[src/rtl/sp_ram_arbiter.sv]
// sp_ram_arbiter
// Two-client round-robin arbiter and access sequencer for the single-port
// parity RAM. One access is outstanding at a time: a request is latched in
// IDLE, put on the RAM pins for exactly one ACCESS cycle, and reads then wait
// RD_LAT cycles before the RAM data and parity are captured and handed back.
module sp_ram_arbiter #(
    parameter int ADD_SIZE  = 10,
    parameter int MEM_WIDTH = 16,
    parameter int RD_LAT    = 1   // 1..4 cycles from rd_en to valid mem_dout
) (
    input  logic                 clk,
    input  logic                 rst,            // asynchronous, active-low

    // client 0
    input  logic                 req0,
    input  logic                 we0,
    input  logic [ADD_SIZE-1:0]  addr0,
    input  logic [MEM_WIDTH-1:0] wdata0,
    output logic                 gnt0,
    output logic                 rvalid0,

    // client 1
    input  logic                 req1,
    input  logic                 we1,
    input  logic [ADD_SIZE-1:0]  addr1,
    input  logic [MEM_WIDTH-1:0] wdata1,
    output logic                 gnt1,
    output logic                 rvalid1,

    // shared read return
    output logic [MEM_WIDTH-1:0] rdata,
    output logic                 rpar,
    output logic                 busy,

    // RAM pins
    output logic                 mem_blk_sel,
    output logic                 mem_wr_en,
    output logic                 mem_rd_en,
    output logic                 mem_addr_en,
    output logic                 mem_dout_en,
    output logic [ADD_SIZE-1:0]  mem_addr,
    output logic [MEM_WIDTH-1:0] mem_din,
    input  logic [MEM_WIDTH-1:0] mem_dout,
    input  logic                 mem_parity_out
);

    typedef enum logic [1:0] {
        IDLE    = 2'd0,
        ACCESS  = 2'd1,
        RD_WAIT = 2'd2,
        RD_CAP  = 2'd3
    } state_t;

    // Wait counter is loaded with RD_LAT-1; two bits cover RD_LAT up to 4.
    localparam logic [1:0] CNT_LOAD = 2'(RD_LAT - 1);

    state_t               state_q, state_d;
    logic                 owner_q, owner_d;          // client owning the current access
    logic                 last_owner_q, last_owner_d; // client granted most recently
    logic                 we_q, we_d;
    logic [ADD_SIZE-1:0]  addr_q, addr_d;
    logic [MEM_WIDTH-1:0] wdata_q, wdata_d;
    logic [1:0]           cnt_q, cnt_d;
    logic [MEM_WIDTH-1:0] rdata_q, rdata_d;
    logic                 rpar_q, rpar_d;

    // Arbitration choice for a request seen in IDLE: a tie goes to the client
    // that did not win last; a lone request wins regardless of history.
    logic pick;
    assign pick = (req0 && req1) ? ~last_owner_q : req1;

    // Next-state and datapath update for the access sequencer.
    always_comb begin
        // NOTE: every signal written here gets a default first, so no path
        // through the case leaves one unassigned and no latch is inferred.
        state_d      = state_q;
        owner_d      = owner_q;
        last_owner_d = last_owner_q;
        we_d         = we_q;
        addr_d       = addr_q;
        wdata_d      = wdata_q;
        cnt_d        = cnt_q;
        rdata_d      = rdata_q;
        rpar_d       = rpar_q;

        case (state_q)
            IDLE: begin
                if (req0 || req1) begin
                    owner_d = pick;
                    we_d    = pick ? we1    : we0;
                    addr_d  = pick ? addr1  : addr0;
                    wdata_d = pick ? wdata1 : wdata0;
                    state_d = ACCESS;
                end
            end

            ACCESS: begin
                last_owner_d = owner_q;
                if (we_q) begin
                    state_d = IDLE;
                end else begin
                    cnt_d   = CNT_LOAD;
                    state_d = RD_WAIT;
                end
            end

            RD_WAIT: begin
                if (cnt_q == 2'd0) begin
                    // Last wait cycle: RAM output is valid now.
                    rdata_d = mem_dout;
                    rpar_d  = mem_parity_out;
                    state_d = RD_CAP;
                end else begin
                    cnt_d = cnt_q - 2'd1;
                end
            end

            RD_CAP: begin
                state_d = IDLE;
            end

            default: begin
                state_d = IDLE;
            end
        endcase
    end

    // State, latched command and read-return registers.
    always_ff @(posedge clk or negedge rst) begin
        if (!rst) begin
            state_q      <= IDLE;
            owner_q      <= 1'b0;
            last_owner_q <= 1'b1;   // client 0 wins the first tie
            we_q         <= 1'b0;
            addr_q       <= '0;
            wdata_q      <= '0;
            cnt_q        <= 2'd0;
            rdata_q      <= '0;
            rpar_q       <= 1'b0;
        end else begin
            // NOTE: non-blocking assignments so every register samples the
            // values from before this edge, independent of statement order.
            state_q      <= state_d;
            owner_q      <= owner_d;
            last_owner_q <= last_owner_d;
            we_q         <= we_d;
            addr_q       <= addr_d;
            wdata_q      <= wdata_d;
            cnt_q        <= cnt_d;
            rdata_q      <= rdata_d;
            rpar_q       <= rpar_d;
        end
    end

    // Output decode: only registered state and the latched command, never the
    // live request inputs, so the RAM pins and grants are glitch-free.
    logic in_access;
    assign in_access = (state_q == ACCESS);

    assign gnt0    = in_access && !owner_q;
    assign gnt1    = in_access &&  owner_q;
    assign rvalid0 = (state_q == RD_CAP) && !owner_q;
    assign rvalid1 = (state_q == RD_CAP) &&  owner_q;
    assign busy    = (state_q != IDLE);

    assign rdata = rdata_q;
    assign rpar  = rpar_q;

    assign mem_blk_sel = in_access;
    assign mem_wr_en   = in_access &&  we_q;
    assign mem_rd_en   = in_access && !we_q;
    // RAM input/output registers are bypassed; read latency is RD_LAT.
    assign mem_addr_en = 1'b0;
    assign mem_dout_en = 1'b0;
    // Address and write data follow the latched command, so they hold their
    // last value outside ACCESS.
    assign mem_addr    = addr_q;
    assign mem_din     = wdata_q;

endmodule

[config.mk]
export PLATFORM = asap7
export DESIGN_NAME = sp_ram_arbiter
export DESIGN_NICKNAME = d
export VERILOG_FILES = /design/src/rtl/sp_ram_arbiter.sv
export SDC_FILE = /design/constraint.sdc
export NUM_CORES = 1
export LEC_CHECK = 0
export ABC_AREA = 1
export BUFFER_PORTS_ARGS = -buffer_cell BUFx2_ASAP7_75t_R
export CAP_MARGIN = 30
export CORE_MARGIN = 2.5
export CORE_UTILIZATION = 38
export CORNER = BC
export DETAILED_ROUTE_END_ITERATION = 8
export MAX_ROUTING_LAYER = M5
export PLACE_DENSITY = 0.65
export SYNTH_ARGS = -nofsm -noshare
export SYNTH_HDL_FRONTEND = slang
export SYNTH_SLANG_ARGS = --single-unit
[constraint.sdc]
# times in ps, capacitances in fF
create_clock -name clk -period 190 [get_ports clk]
set_input_delay 9.5 -clock clk [delete_from_list [all_inputs] [get_ports clk]]
set_output_delay 9.5 -clock clk [all_outputs]
set_load 1 [all_outputs]
# [Yosys cells after proc, flatten, opt, wreduce, memory -nomap -nowiden]
# Index checks and enable logic that the tools add are counted.
[word_totals] output_inout_bits=53 in_bits=75 reg_bits=50 word_cells=47
[classes] n_eq_ne=7 addsub=1 bitwise=1 mux=11 reduce_logical=18
[op_table] op="2-to-1 mux 16 bit" count=1
[op_table] op="2-to-1 mux 10 bit" count=1
[op_table] op="2-to-1 mux 2 bit" count=5
[op_table] op="inequality test 2 bit (second input constant)" count=4
[op_table] op="case mux 2 bit (4 select lines)" count=1
[op_table] op="logical AND 1 bit" count=7
[op_table] op="AND reduction 2 bit" count=3
[op_table] op="equality test 2 bit (second input constant)" count=2
[op_table] op="zero test 2 bit" count=2
[op_table] op="case mux 2 bit (2 select lines)" count=1
[op_table] op="nonzero test 2 bit" count=2
[op_table] op="AND reduction 3 bit" count=1
[op_table] op="equality test 2 x 1 -> 1 bit (second input constant)" count=1
[op_table] op="zero test 1 bit" count=2
[op_table] op="2-to-1 mux 1 bit" count=2
[op_table] op="subtractor 2 x 1 -> 2 bit (second input constant)" count=1
[op_table] op="logical OR 1 bit" count=1
[op_table] op="NOT 1 bit" count=1

# [Logic depth before layout (Yosys ltp)]
# Gate-level depths: netlist (run 1).
[logic_depth] ltp_word=3 depth_mapped=6 mapped_depth_nobuf=5

# [Worst setup path before layout (run 1)]
# OpenSTA, ideal clock, no wires.
[synth_path] path_kind="reg-to-reg" start="register state_q[0]" end="register rdata_q[10] (netlist: rdata[10])" path_buffers=1 t_arrival_ps=146.7 setup_time_ps=15.2 required_time_ps=174.8 path_slack_ps=28.0 stages_incl_launch_ff=7 path_cell_list="DFFASRHQNx1 -> INVx2 -> NOR2x1 -> NAND2x2 -> BUFx3 -> NAND2x1 -> OAI21x1"
[synth_via] elab_chain_len=2
[synth_rtl] item="start, declared" line_no="57" source="state_t state_q, state_d;"
[synth_rtl] item="start signal, assigned" line_no="143" source="state_q <= state_d;"
[synth_rtl] item="equality test 2 bit" line_no="86" source="case (state_q)"
[synth_rtl] item="AND reduction 2 bit (no source line)"
[synth_rtl] item="end signal, assigned" line_no="150" source="rdata_q <= rdata_d;"
[synth_rtl] item="end, declared" line_no="64" source="logic [MEM_WIDTH-1:0] rdata_q, rdata_d;"
# No other way between the ends.
# A chain may end at the register's enable or synchronous reset.

# [Worst setup path after layout (run 1)]
[layout_path] start="register state_q[0]" end="register wdata_q[3] (netlist: mem_din[3])"
[layout_via] elab_chain_len=2
[layout_rtl] item="zero test 2 bit" line_no="86"
[layout_rtl] item="AND reduction 2 bit (no source line)"
[layout_rtl] item="end signal, assigned" line_no="148" source="wdata_q <= wdata_d;"
[layout_rtl] item="end, declared" line_no="62" source="logic [MEM_WIDTH-1:0] wdata_q, wdata_d;"
# No other way between the ends.

==> flow_summary.yaml, run 1 <==
run_status:
  status: "finished clean"
placement:
  dp_hpwl_um: 880
  port_buffers: 125
  gp_congestion: 0.580
floorplanning:
  io-pin-count: 128
  start_util: 0.397
  core_area_um2: 103
  die-area_um2: 236
  chipWidth_um: 15.4
  die_y_um: 15.4
  rows: 37
run:
  cap_violations: 0
pwr:
  sw_frac_of_total: 0.424
  power_frac_clock: 0.099
  seqPwrFrac: 0.312
  p_int_mw: 1.39
  ir_drop_mv: 13.5
  pwr_density_cell_nw_per_um2: 34600
  p_switching_mw: 1.03
  p_comb_frac: 0.589
  leakagePower_nw: 32.9
critical_path:
  end_kind: "flop"
  critPathMaxFanout: 15
  crit_slowest_cell: "DFFASRHQNx1"
  worst_ep_required_time_ps: 221
  crit_path_start_kind: "flop"
  cpPeakStageDelay_ps: 57
  crit_type: "reg2reg"
  path_cells: "BUFx3 -> NAND2x2 -> NOR2x2 -> BUFx3 -> OAI21x1 -> OAI21x1 -> BUFx2"
  arrival_ps: 218
sta:
  max_freq_mhz: 5360
  maxSlewHeadroom: 0.653
  holdWs_ps: 2.27
  tightestPinTransition_ps: 111
  min_period_ps: 187
  hold_viol: 0
  rsz0062_at_grt: "no"
  setup_viol: 0
  clock_skew_ps: 5.09
  drv_slew: 0
  finalSetupTns_ps: 0
  post-route-period-util: 0.982
synthesis:
  syn_inst: 307
  ys_warn_count: 1
  ys_types: 20
  synth_seq_cells: 50
  syn_avg_cell_area_um2: 0.133
  synth-seq-area-share: 0.463
  synth_area_um2: 40.9
clock_tree:
  cts.sinks: 50
  cts_made_buffers: 5
  cts_buffer_depth: 2
  cts-root-buf: "BUFx2"
  cts_tree: "built"
  insertion_delay_ps: 43
  htree_num_levels: 2
  clk_pin_slew_worst_paths_ps: 34
global_routing:
  first_global_vias: 3572
  grt_util_all_layers: 0.0771
  gr-total-overflow: 0
  grt_pass1_wl_um: 1770
  grt_max_degree: 35
routing:
  wl_m3_um: 637
  drtIter0Drc: 85
  wl_per_cell_um: 1.65
  vias: 3933
  m2_length_um: 350
  drc_errors: 0
  via_per_inst: 5.15
  antenna_left: 0
  route.m4.wl_um: 149
  drt_first_pass_iters: 4
  drt-total-wl_um: 1260
layout:
  n_antenna_cell: 0
  layout_commonest_cell: "BUFx2"
  drive_gt1_frac: 0.517
  seq_area_um2: 19.0
  area_growth_pct: 70.6
  n_fill_cell: 536
  multi_input_area_um2: 17.4
  nNetsFinal: 763
  mostFrequentLayoutCells: "332 x BUFx2, 73 x OAI21x1, 66 x INVx1"
hold_path:
  min_path_type: "in2reg"
-- cell usage after synthesis (all sizes together) --
master / count / area (µm²)
AND2: 1 / 0.0875
BUF: 15 / 1.43
AND3: 2 / 0.175
DFFASRHQN: 50 / 19.0
AO21: 1 / 0.0875
TIELO: 1 / 0.0437
TIEHI: 1 / 0.0437
INV: 70 / 3.13
NAND2: 52 / 4.67
NOR2: 38 / 3.38
OAI21: 73 / 8.51
NOR3: 1 / 0.160
AOI21: 2 / 0.233
-- power groups by stage --
| stage | clock [mW] | sequential [mW] | combinational (mW) |
|---|---|---|---|
| after detailed placement | 0 | 0.775 | 1.29 |
| after global placement | 0 | 0.773 | 1.28 |
| final | 0.239 | 0.754 | 1.42 |
| after CTS | 0.246 | 0.754 | 1.37 |
| after global routing | 0.253 | 0.763 | 1.52 |
| after floorplan | 0 | 0.766 | 0.947 |
-- layout make-up --
| class | instances | area share |
|---|---|---|
| clock inverters | 1 | 0.00104 |
| tie cells | 52 | 0.0326 |
| well taps | 74 | 0.0309 |
| repair buffers | 339 | 0.358 |
| clock buffers | 7 | 0.0119 |
| multi-input cells | 170 | 0.249 |
| inverters | 70 | 0.0451 |
| flip-flops and latches | 50 | 0.272 |
-- critical path: cells and delay by family, from the launching register on --
| kind | cells | cell delay (ps) |
|---|---|---|
| buffers and inverters | 3 | 66 |
| DFF | 1 | 57 |
| AOI/OAI and AO/OA | 2 | 26 |
| and+or+nand+nor | 2 | 20 |
-- what timing repair did --
item / CTS / global route
resized for setup: 0 / 2
hold buffers: 114 / 88
setup buffers: 2 / 2
endpoints found under the hold margin: 76 / 59
endpoints found under the setup margin: 2 / 16
pin swaps: 0 / 1
-- final timing paths --
check / startpoint / endpoint / slack, ps / cells after the start
max in group asynchronous: rst / mem_din[12]$_DFFE_PN0P_ / 131 / 5
hold / removal: wdata0[15] / mem_din[15]$_DFFE_PN0P_ / 2 / 5
hold reg to reg: owner_q$_DFFE_PN0P_ / owner_q$_DFFE_PN0P_ / 48 / 1
setup reg to reg: state_q[0]$_DFFE_PN0P_ / mem_din[3]$_DFFE_PN0P_ / 3 / 7
setup / recovery: state_q[0]$_DFFE_PN0P_ / mem_din[3]$_DFFE_PN0P_ / 3 / 7
min in group asynchronous: rst / mem_din[8]$_DFFE_PN0P_ / 6 / 5
-- logic make-up (layout without fill, tap and decap cells) --
group                  count (synthesis)  count (layout)  share of synthesized area
and+or+nand+nor                       94              94                      0.207
buffers and inverters                 85             417                      0.112
AOI/OAI and AO/OA                     76              76                      0.216
DFF                                   50              50                      0.463
other                                  2              52                    0.00214
-- metal layers --
metal,part of all wire,up-vias,global-route usage
M1,-,1622,-
M2,0.28,2019,0.100
M3,0.51,208,0.121
M4,0.12,84,0.0341
M5,0.095,0,0.0355
M6,0,0,-
M7,0,-,-
-- sequential cells by signal, summed over array words and instances, names as in the netlist --
name	count
cnt_q	2
last_owner_q	1
rpar	1
owner_q	1
mem_din	16
we_q	1
state_q	2
mem_addr	10
rdata	16
-- per-stage QoR --
step | util | instances | total power, mW | setup slack (ps) | area (µm²)
floorplan | - | 357 | 1.71 | 28.0 | 43.1
global placement | 0.522 | 549 | 2.05 | 22.3 | 53.8
detailed placement | 0.522 | 549 | 2.06 | 18.8 | 53.8
CTS | 0.613 | 673 | 2.37 | 3.75 | 63.1
global route | 0.678 | 763 | 2.53 | 0.164 | 69.8
finish | 0.678 | 763 | 2.42 | 3.37 | 69.8
Power figures use the tool's default switching activity.
==> run 2: changes to the inputs <==
--- a/config.mk
+++ b/config.mk
@@ -8,7 +8,6 @@
 export ABC_AREA = 1
 export BUFFER_PORTS_ARGS = -buffer_cell BUFx2_ASAP7_75t_R
 export CAP_MARGIN = 30
-export CORE_MARGIN = 2.5
 export CORE_UTILIZATION = 38
 export CORNER = BC
 export DETAILED_ROUTE_END_ITERATION = 8
==> constraint.sdc (replaced) <==
# times in ps, capacitances in fF
create_clock -name clk -period 205 [get_ports clk]
set_input_delay 10.25 -clock clk [delete_from_list [all_inputs] [get_ports clk]]
set_output_delay 10.25 -clock clk [all_outputs]
set_load 1 [all_outputs]
==> flow_summary.yaml, run 2 (synthesized netlist as in run 1, its figures left out) <==
clock_tree:
  htree_num_levels: 2
  cts_made_buffers: 5
  cts.sinks: 50
  cts-root-buf: "BUFx2"
  clk_pin_slew_worst_paths_ps: 30
  insertion_delay_ps: 41
  ctsResizeCount: 0
  cts_tree: "built"
  cts_buffer_depth: 2
global_routing:
  grt_util_all_layers: 0.106
  grt_max_degree: 30
  gr-total-overflow: 0
  first_global_vias: 3719
  grt_pass1_wl_um: 1610
critical_path:
  path_depth: 7
  crit_type: "reg2reg"
  arrival_ps: 219
  rr_worst_depth: 7
  cpPeakStageDelay_ps: 53
  reg2reg_from: "state_q[1]$_DFFE_PN0P_"
  worst_ep_required_time_ps: 235
  end_kind: "flop"
  crit_slowest_cell: "DFFASRHQNx1"
  critPathMaxFanout: 28
  timing.reg2reg.setup_slack_ps: 16
  path_cells: "BUFx3 -> NAND2x2 -> NOR2x2 -> INVx3 -> NAND2x1 -> OAI21x1 -> BUFx2"
  critPathBufInv: 3
  cpLargestDelayFamily: "buffers and inverters"
  crit_end: "mem_addr[8]$_DFFE_PN0P_"
  crit_path_start_kind: "flop"
  crit_start: "state_q[1]$_DFFE_PN0P_"
  rr_endpoint: "mem_addr[8]$_DFFE_PN0P_"
routing:
  via_per_inst: 5.24
  wl_m3_um: 482
  antenna_left: 0
  vias: 3791
  drc_errors: 0
  route.m4.wl_um: 103
  drt-total-wl_um: 1020
  drtIter0Drc: 49
  wl_per_cell_um: 1.40
  drt_first_pass_iters: 2
  m2_length_um: 355
layout:
  layout_commonest_cell: "BUFx2"
  area_growth_pct: 62.7
  fin_cells: 723
  mostFrequentLayoutCells: "293 x BUFx2, 73 x OAI21x1, 66 x INVx1"
  nNetsFinal: 723
  n_antenna_cell: 0
  drive_gt1_frac: 0.484
sta:
  post-route-period-util: 0.920
  finalSetupTns_ps: 0
  setup_viol: 0
  hold_viol: 0
  rsz0062_at_grt: "no"
  maxSlewHeadroom: 0.738
  clock_skew_ps: 3.18
  max_freq_mhz: 5300
  min_period_ps: 189
  drv_slew: 0
  tightestPinTransition_ps: 83.7
run_status:
  status: "finished clean"
floorplanning:
  start_util: 0.387
  chipWidth_um: 12.4
  die_y_um: 12.4
  core_area_um2: 106
  io-pin-count: 128
  rows: 38
  die-area_um2: 153
pwr:
  ir_drop_mv: 11.1
  pwr_density_cell_nw_per_um2: 34000
  leakagePower_nw: 30.6
run:
  cap_violations: 0
placement:
  dp.cells: 551
  port_buffers: 125
  dp_hpwl_um: 689
  gp_congestion: 0.559
hold_path:
  min_path_type: "in2reg"
[run 2: cell types whose count changed in the layout (fill, tap and decap cells not counted)]
cell     previous run  this run
INVx4               1         0
BUFx8               0         1
NAND2x2             3         2
BUFx12              2         0
BUFx2             332       293
NAND2x1            49        50
BUFx6f              2         3
BUFx3              10         8
[run 2: final cells by class]
| cell class | count | area, µm² |
|---|---|---|
| Fill cell | 581 | 39.3 |
| Timing Repair Buffer | 299 | 22.1 |
| Sequential cell | 50 | 19.0 |
| Multi-Input combinational cell | 170 | 17.3 |
| Inverter | 70 | 3.13 |
| Tie cell | 52 | 2.27 |
| Tap cell | 76 | 2.22 |
| Clock buffer | 6 | 0.539 |
[run 2: worst min-delay path: stages]
cell and delay (ps):
BUFx2 10, BUFx2 13, OAI21x1 9, OAI21x1 7, BUFx2 13
[run 2: worst min-delay path by stage]
stage / start / to / cells past startpoint / slack [ps]
finish: addr0[1] / mem_addr[1]$_DFFE_PN0P_ / 5 / 4
global route: wdata0[14] / mem_din[14]$_DFFE_PN0P_ / 5 / 1
CTS: wdata1[15] / mem_din[15]$_DFFE_PN0P_ / 3 / -22
detailed placement: rst / mem_din[4]$_DFFE_PN0P_ / 1 / 18
global placement: rst / mem_din[4]$_DFFE_PN0P_ / 1 / 18
floorplan: rst / last_owner_q$_DFFE_PN1P_ / 0 / -16
[run 2: per-stage QoR]
stage	setup slack, ps	util	instance area, µm²	power (mW)	hold WS, ps
4_1_cts	2.99	0.592	62.7	2.20	-22.0
3_3_place_gp	38.0	0.509	53.9	1.89	17.7
2_1_floorplan	43.0	-	43.1	1.59	-15.5
6_report	16.4	0.629	66.6	2.26	4.08
5_1_grt	7.89	0.629	66.6	2.37	0.959
3_5_place_dp	35.3	0.509	53.9	1.90	17.6
[run 2: where the power goes]
group          switching, mW  total (mW)  internal, mW
logic                  0.766        1.40         0.630
registers             0.0703       0.700         0.630
clock network          0.110       0.165        0.0553
total                  0.946        2.26          1.32
[run 2: per-layer routing]
layer / track usage / part of all wire / up-vias
M1: - / - / 1540
M2: 0.168 / 0.35 / 1959
M3: 0.164 / 0.47 / 223
M4: 0.0305 / 0.10 / 69
M5: 0.0348 / 0.072 / 0
M6: - / 0 / 0
M7: - / 0 / -
[run 2: what timing repair did]
action	in CTS	in global routing
endpoints found under the setup margin	0	1
endpoints found under the hold margin	60	28
setup buffers	0	3
hold buffers	113	50
==> run 3: changes to the inputs <==
--- a/config.mk
+++ b/config.mk
@@ -10,7 +10,9 @@
 export CAP_MARGIN = 30
 export CORE_UTILIZATION = 38
 export CORNER = BC
+export CTS_CLUSTER_SIZE = 24
 export DETAILED_ROUTE_END_ITERATION = 8
+export HOLD_SLACK_MARGIN = 6.0
 export MAX_ROUTING_LAYER = M5
 export PLACE_DENSITY = 0.65
 export SYNTH_ARGS = -nofsm -noshare
==> constraint.sdc (replaced) <==
# times in ps, capacitances in fF
create_clock -name clk -period 205 [get_ports clk]
set_input_delay 30.75 -clock clk [delete_from_list [all_inputs] [get_ports clk]]
set_output_delay 30.75 -clock clk [all_outputs]
set_load 1 [all_outputs]
==> flow_summary.yaml, run 3 (synthesized netlist as in run 1, its figures left out) <==
critical_path:
  path_cells: "BUFx3 -> BUFx3 -> NAND2x2 -> NOR2x2 -> INVx3 -> NAND2x1 -> OAI21x1 -> BUFx2"
  crit_type: "reg2reg"
  rr_endpoint: "mem_din[9]$_DFFE_PN0P_"
  reg2reg_from: "state_q[1]$_DFFE_PN0P_"
  crit_slowest_cell: "DFFASRHQNx1"
  cpPeakStageDelay_ps: 50
  rr_worst_depth: 8
  cp_common_cell: "BUFx3"
  end_kind: "flop"
  worst_ep_required_time_ps: 235
  arrival_ps: 226
  crit_start: "state_q[1]$_DFFE_PN0P_"
  critPathMaxFanout: 28
  crit_path_start_kind: "flop"
  timing.reg2reg.setup_slack_ps: 9
sta:
  drv_slew: 0
  clock_skew_ps: 3.77
  min_period_ps: 196
  setup_viol: 0
  post-route-period-util: 0.958
  rsz0062_at_grt: "no"
  hold_viol: 0
  finalSetupTns_ps: 0
  maxSlewHeadroom: 0.657
  max_freq_mhz: 5090
  holdWs_ps: 8.55
  tightestPinTransition_ps: 110
  fin_ws_ps: 8.64
layout:
  multi_input_area_um2: 17.4
  n_fill_cell: 617
  layout_commonest_cell: "BUFx2"
  finish.utilization: 0.582
  seq_area_um2: 19.0
  nNetsFinal: 648
  fin_cells: 650
  drive_gt1_frac: 0.422
  n_antenna_cell: 0
  area_growth_pct: 50.5
  mostFrequentLayoutCells: "217 x BUFx2, 73 x OAI21x1, 65 x INVx1"
  design_area_um2: 61.6
floorplanning:
  chipWidth_um: 12.4
  start_util: 0.387
  core_area_um2: 106
  io-pin-count: 128
  die-area_um2: 153
  die_y_um: 12.4
  rows: 38
global_routing:
  grt_util_all_layers: 0.100
  gr-total-overflow: 0
  grt_pass1_wl_um: 1530
  first_global_vias: 3520
  grt_max_degree: 32
placement:
  port_buffers: 125
  place_worst_setup_slack_ps: 34.3
  dp_hpwl_um: 686
  dp.cells: 551
  dpl_cell_area_um2: 53.9
  gp_congestion: 0.590
pwr:
  ir_drop_mv: 11.1
  pwr_density_cell_nw_per_um2: 37100
  total_power_mw: 2.29
  leakagePower_nw: 28.0
clock_tree:
  cts.sinks: 50
  cts_buffer_depth: 2
  clk_pin_slew_worst_paths_ps: 32
  htree_num_levels: 2
  cts_made_buffers: 5
  cts-root-buf: "BUFx2"
  cts_tree: "built"
  insertion_delay_ps: 42
routing:
  drt_first_pass_iters: 3
  antenna_left: 0
  drtIter0Drc: 41
  wl_per_cell_um: 1.45
  via_per_inst: 5.20
  drc_errors: 0
  drt-total-wl_um: 940
  vias: 3379
hold_path:
  min_path_type: "in2reg"
  holdPathStages: 4
  min_from: "mem_dout[3]"
  min_to: "rdata[3]$_DFFE_PN0P_"
run:
  cap_violations: 0
run_status:
  status: "finished clean"
==> run 3: cell count changes in the layout (fill, tap and decap cells not counted) <==
cell / before / now
NAND2x1: 50 / 49
INVx2: 3 / 4
NAND2x2: 2 / 3
BUFx12: 0 / 1
BUFx6f: 3 / 4
BUFx2: 293 / 217
INVx1: 66 / 65
BUFx3: 8 / 9
==> run 3: layout make-up <==
class / count / share of cell area
tap: 76 / 0.0360
multi-input combinational: 170 / 0.282
inverter: 70 / 0.0512
timing repair buffer: 224 / 0.272
sequential: 50 / 0.308
clock buffer: 8 / 0.0137
tie: 52 / 0.0369
==> run 3: worst max-delay path by stage <==
| stage | endpoint | depth (start not counted) |
|---|---|---|
| after global routing | mem_din[1]$_DFFE_PN0P_ | 8 |
| after global placement | mem_rd_en | 5 |
| after CTS | mem_rd_en | 5 |
| after detailed placement | mem_rd_en | 5 |
| after floorplan | rdata[10]$_DFFE_PN0P_ | 6 |
| final | mem_din[9]$_DFFE_PN0P_ | 8 |
==> run 3: critical path, delay by kind of cell, from the launching register on <==
family	cells	cell delay, ps
buffers and inverters	4	84
DFF	1	50
and+or+nand+nor	3	36
AOI/OAI and AO/OA	1	8
==> run 3: repair_timing <==
item | 4_1_cts | 5_1_grt
setup buffers | 3 | 2
endpoints found under the hold margin | 65 | 14
hold buffers | 72 | 14
setup endpoints to repair | 3 | 2
pin swaps | 0 | 1
resized for setup | 0 | 2
==> run 3: power by group <==
part / leakage (nW) / internal, mW / switching [mW]
logic: 21.6 / 0.617 / 0.764
registers: 5.75 / 0.630 / 0.0662
clock network: 0.641 / 0.0945 / 0.114
==> run 3: metal layers <==
metal | vias to the layer above | global-route usage | routed length (µm)
M1 | 1392 | - | -
M2 | 1738 | 0.160 | 341
M3 | 176 | 0.152 | 437
M4 | 73 | 0.0297 | 86
M5 | 0 | 0.0367 | 75
M6 | 0 | - | 0
M7 | - | - | 0
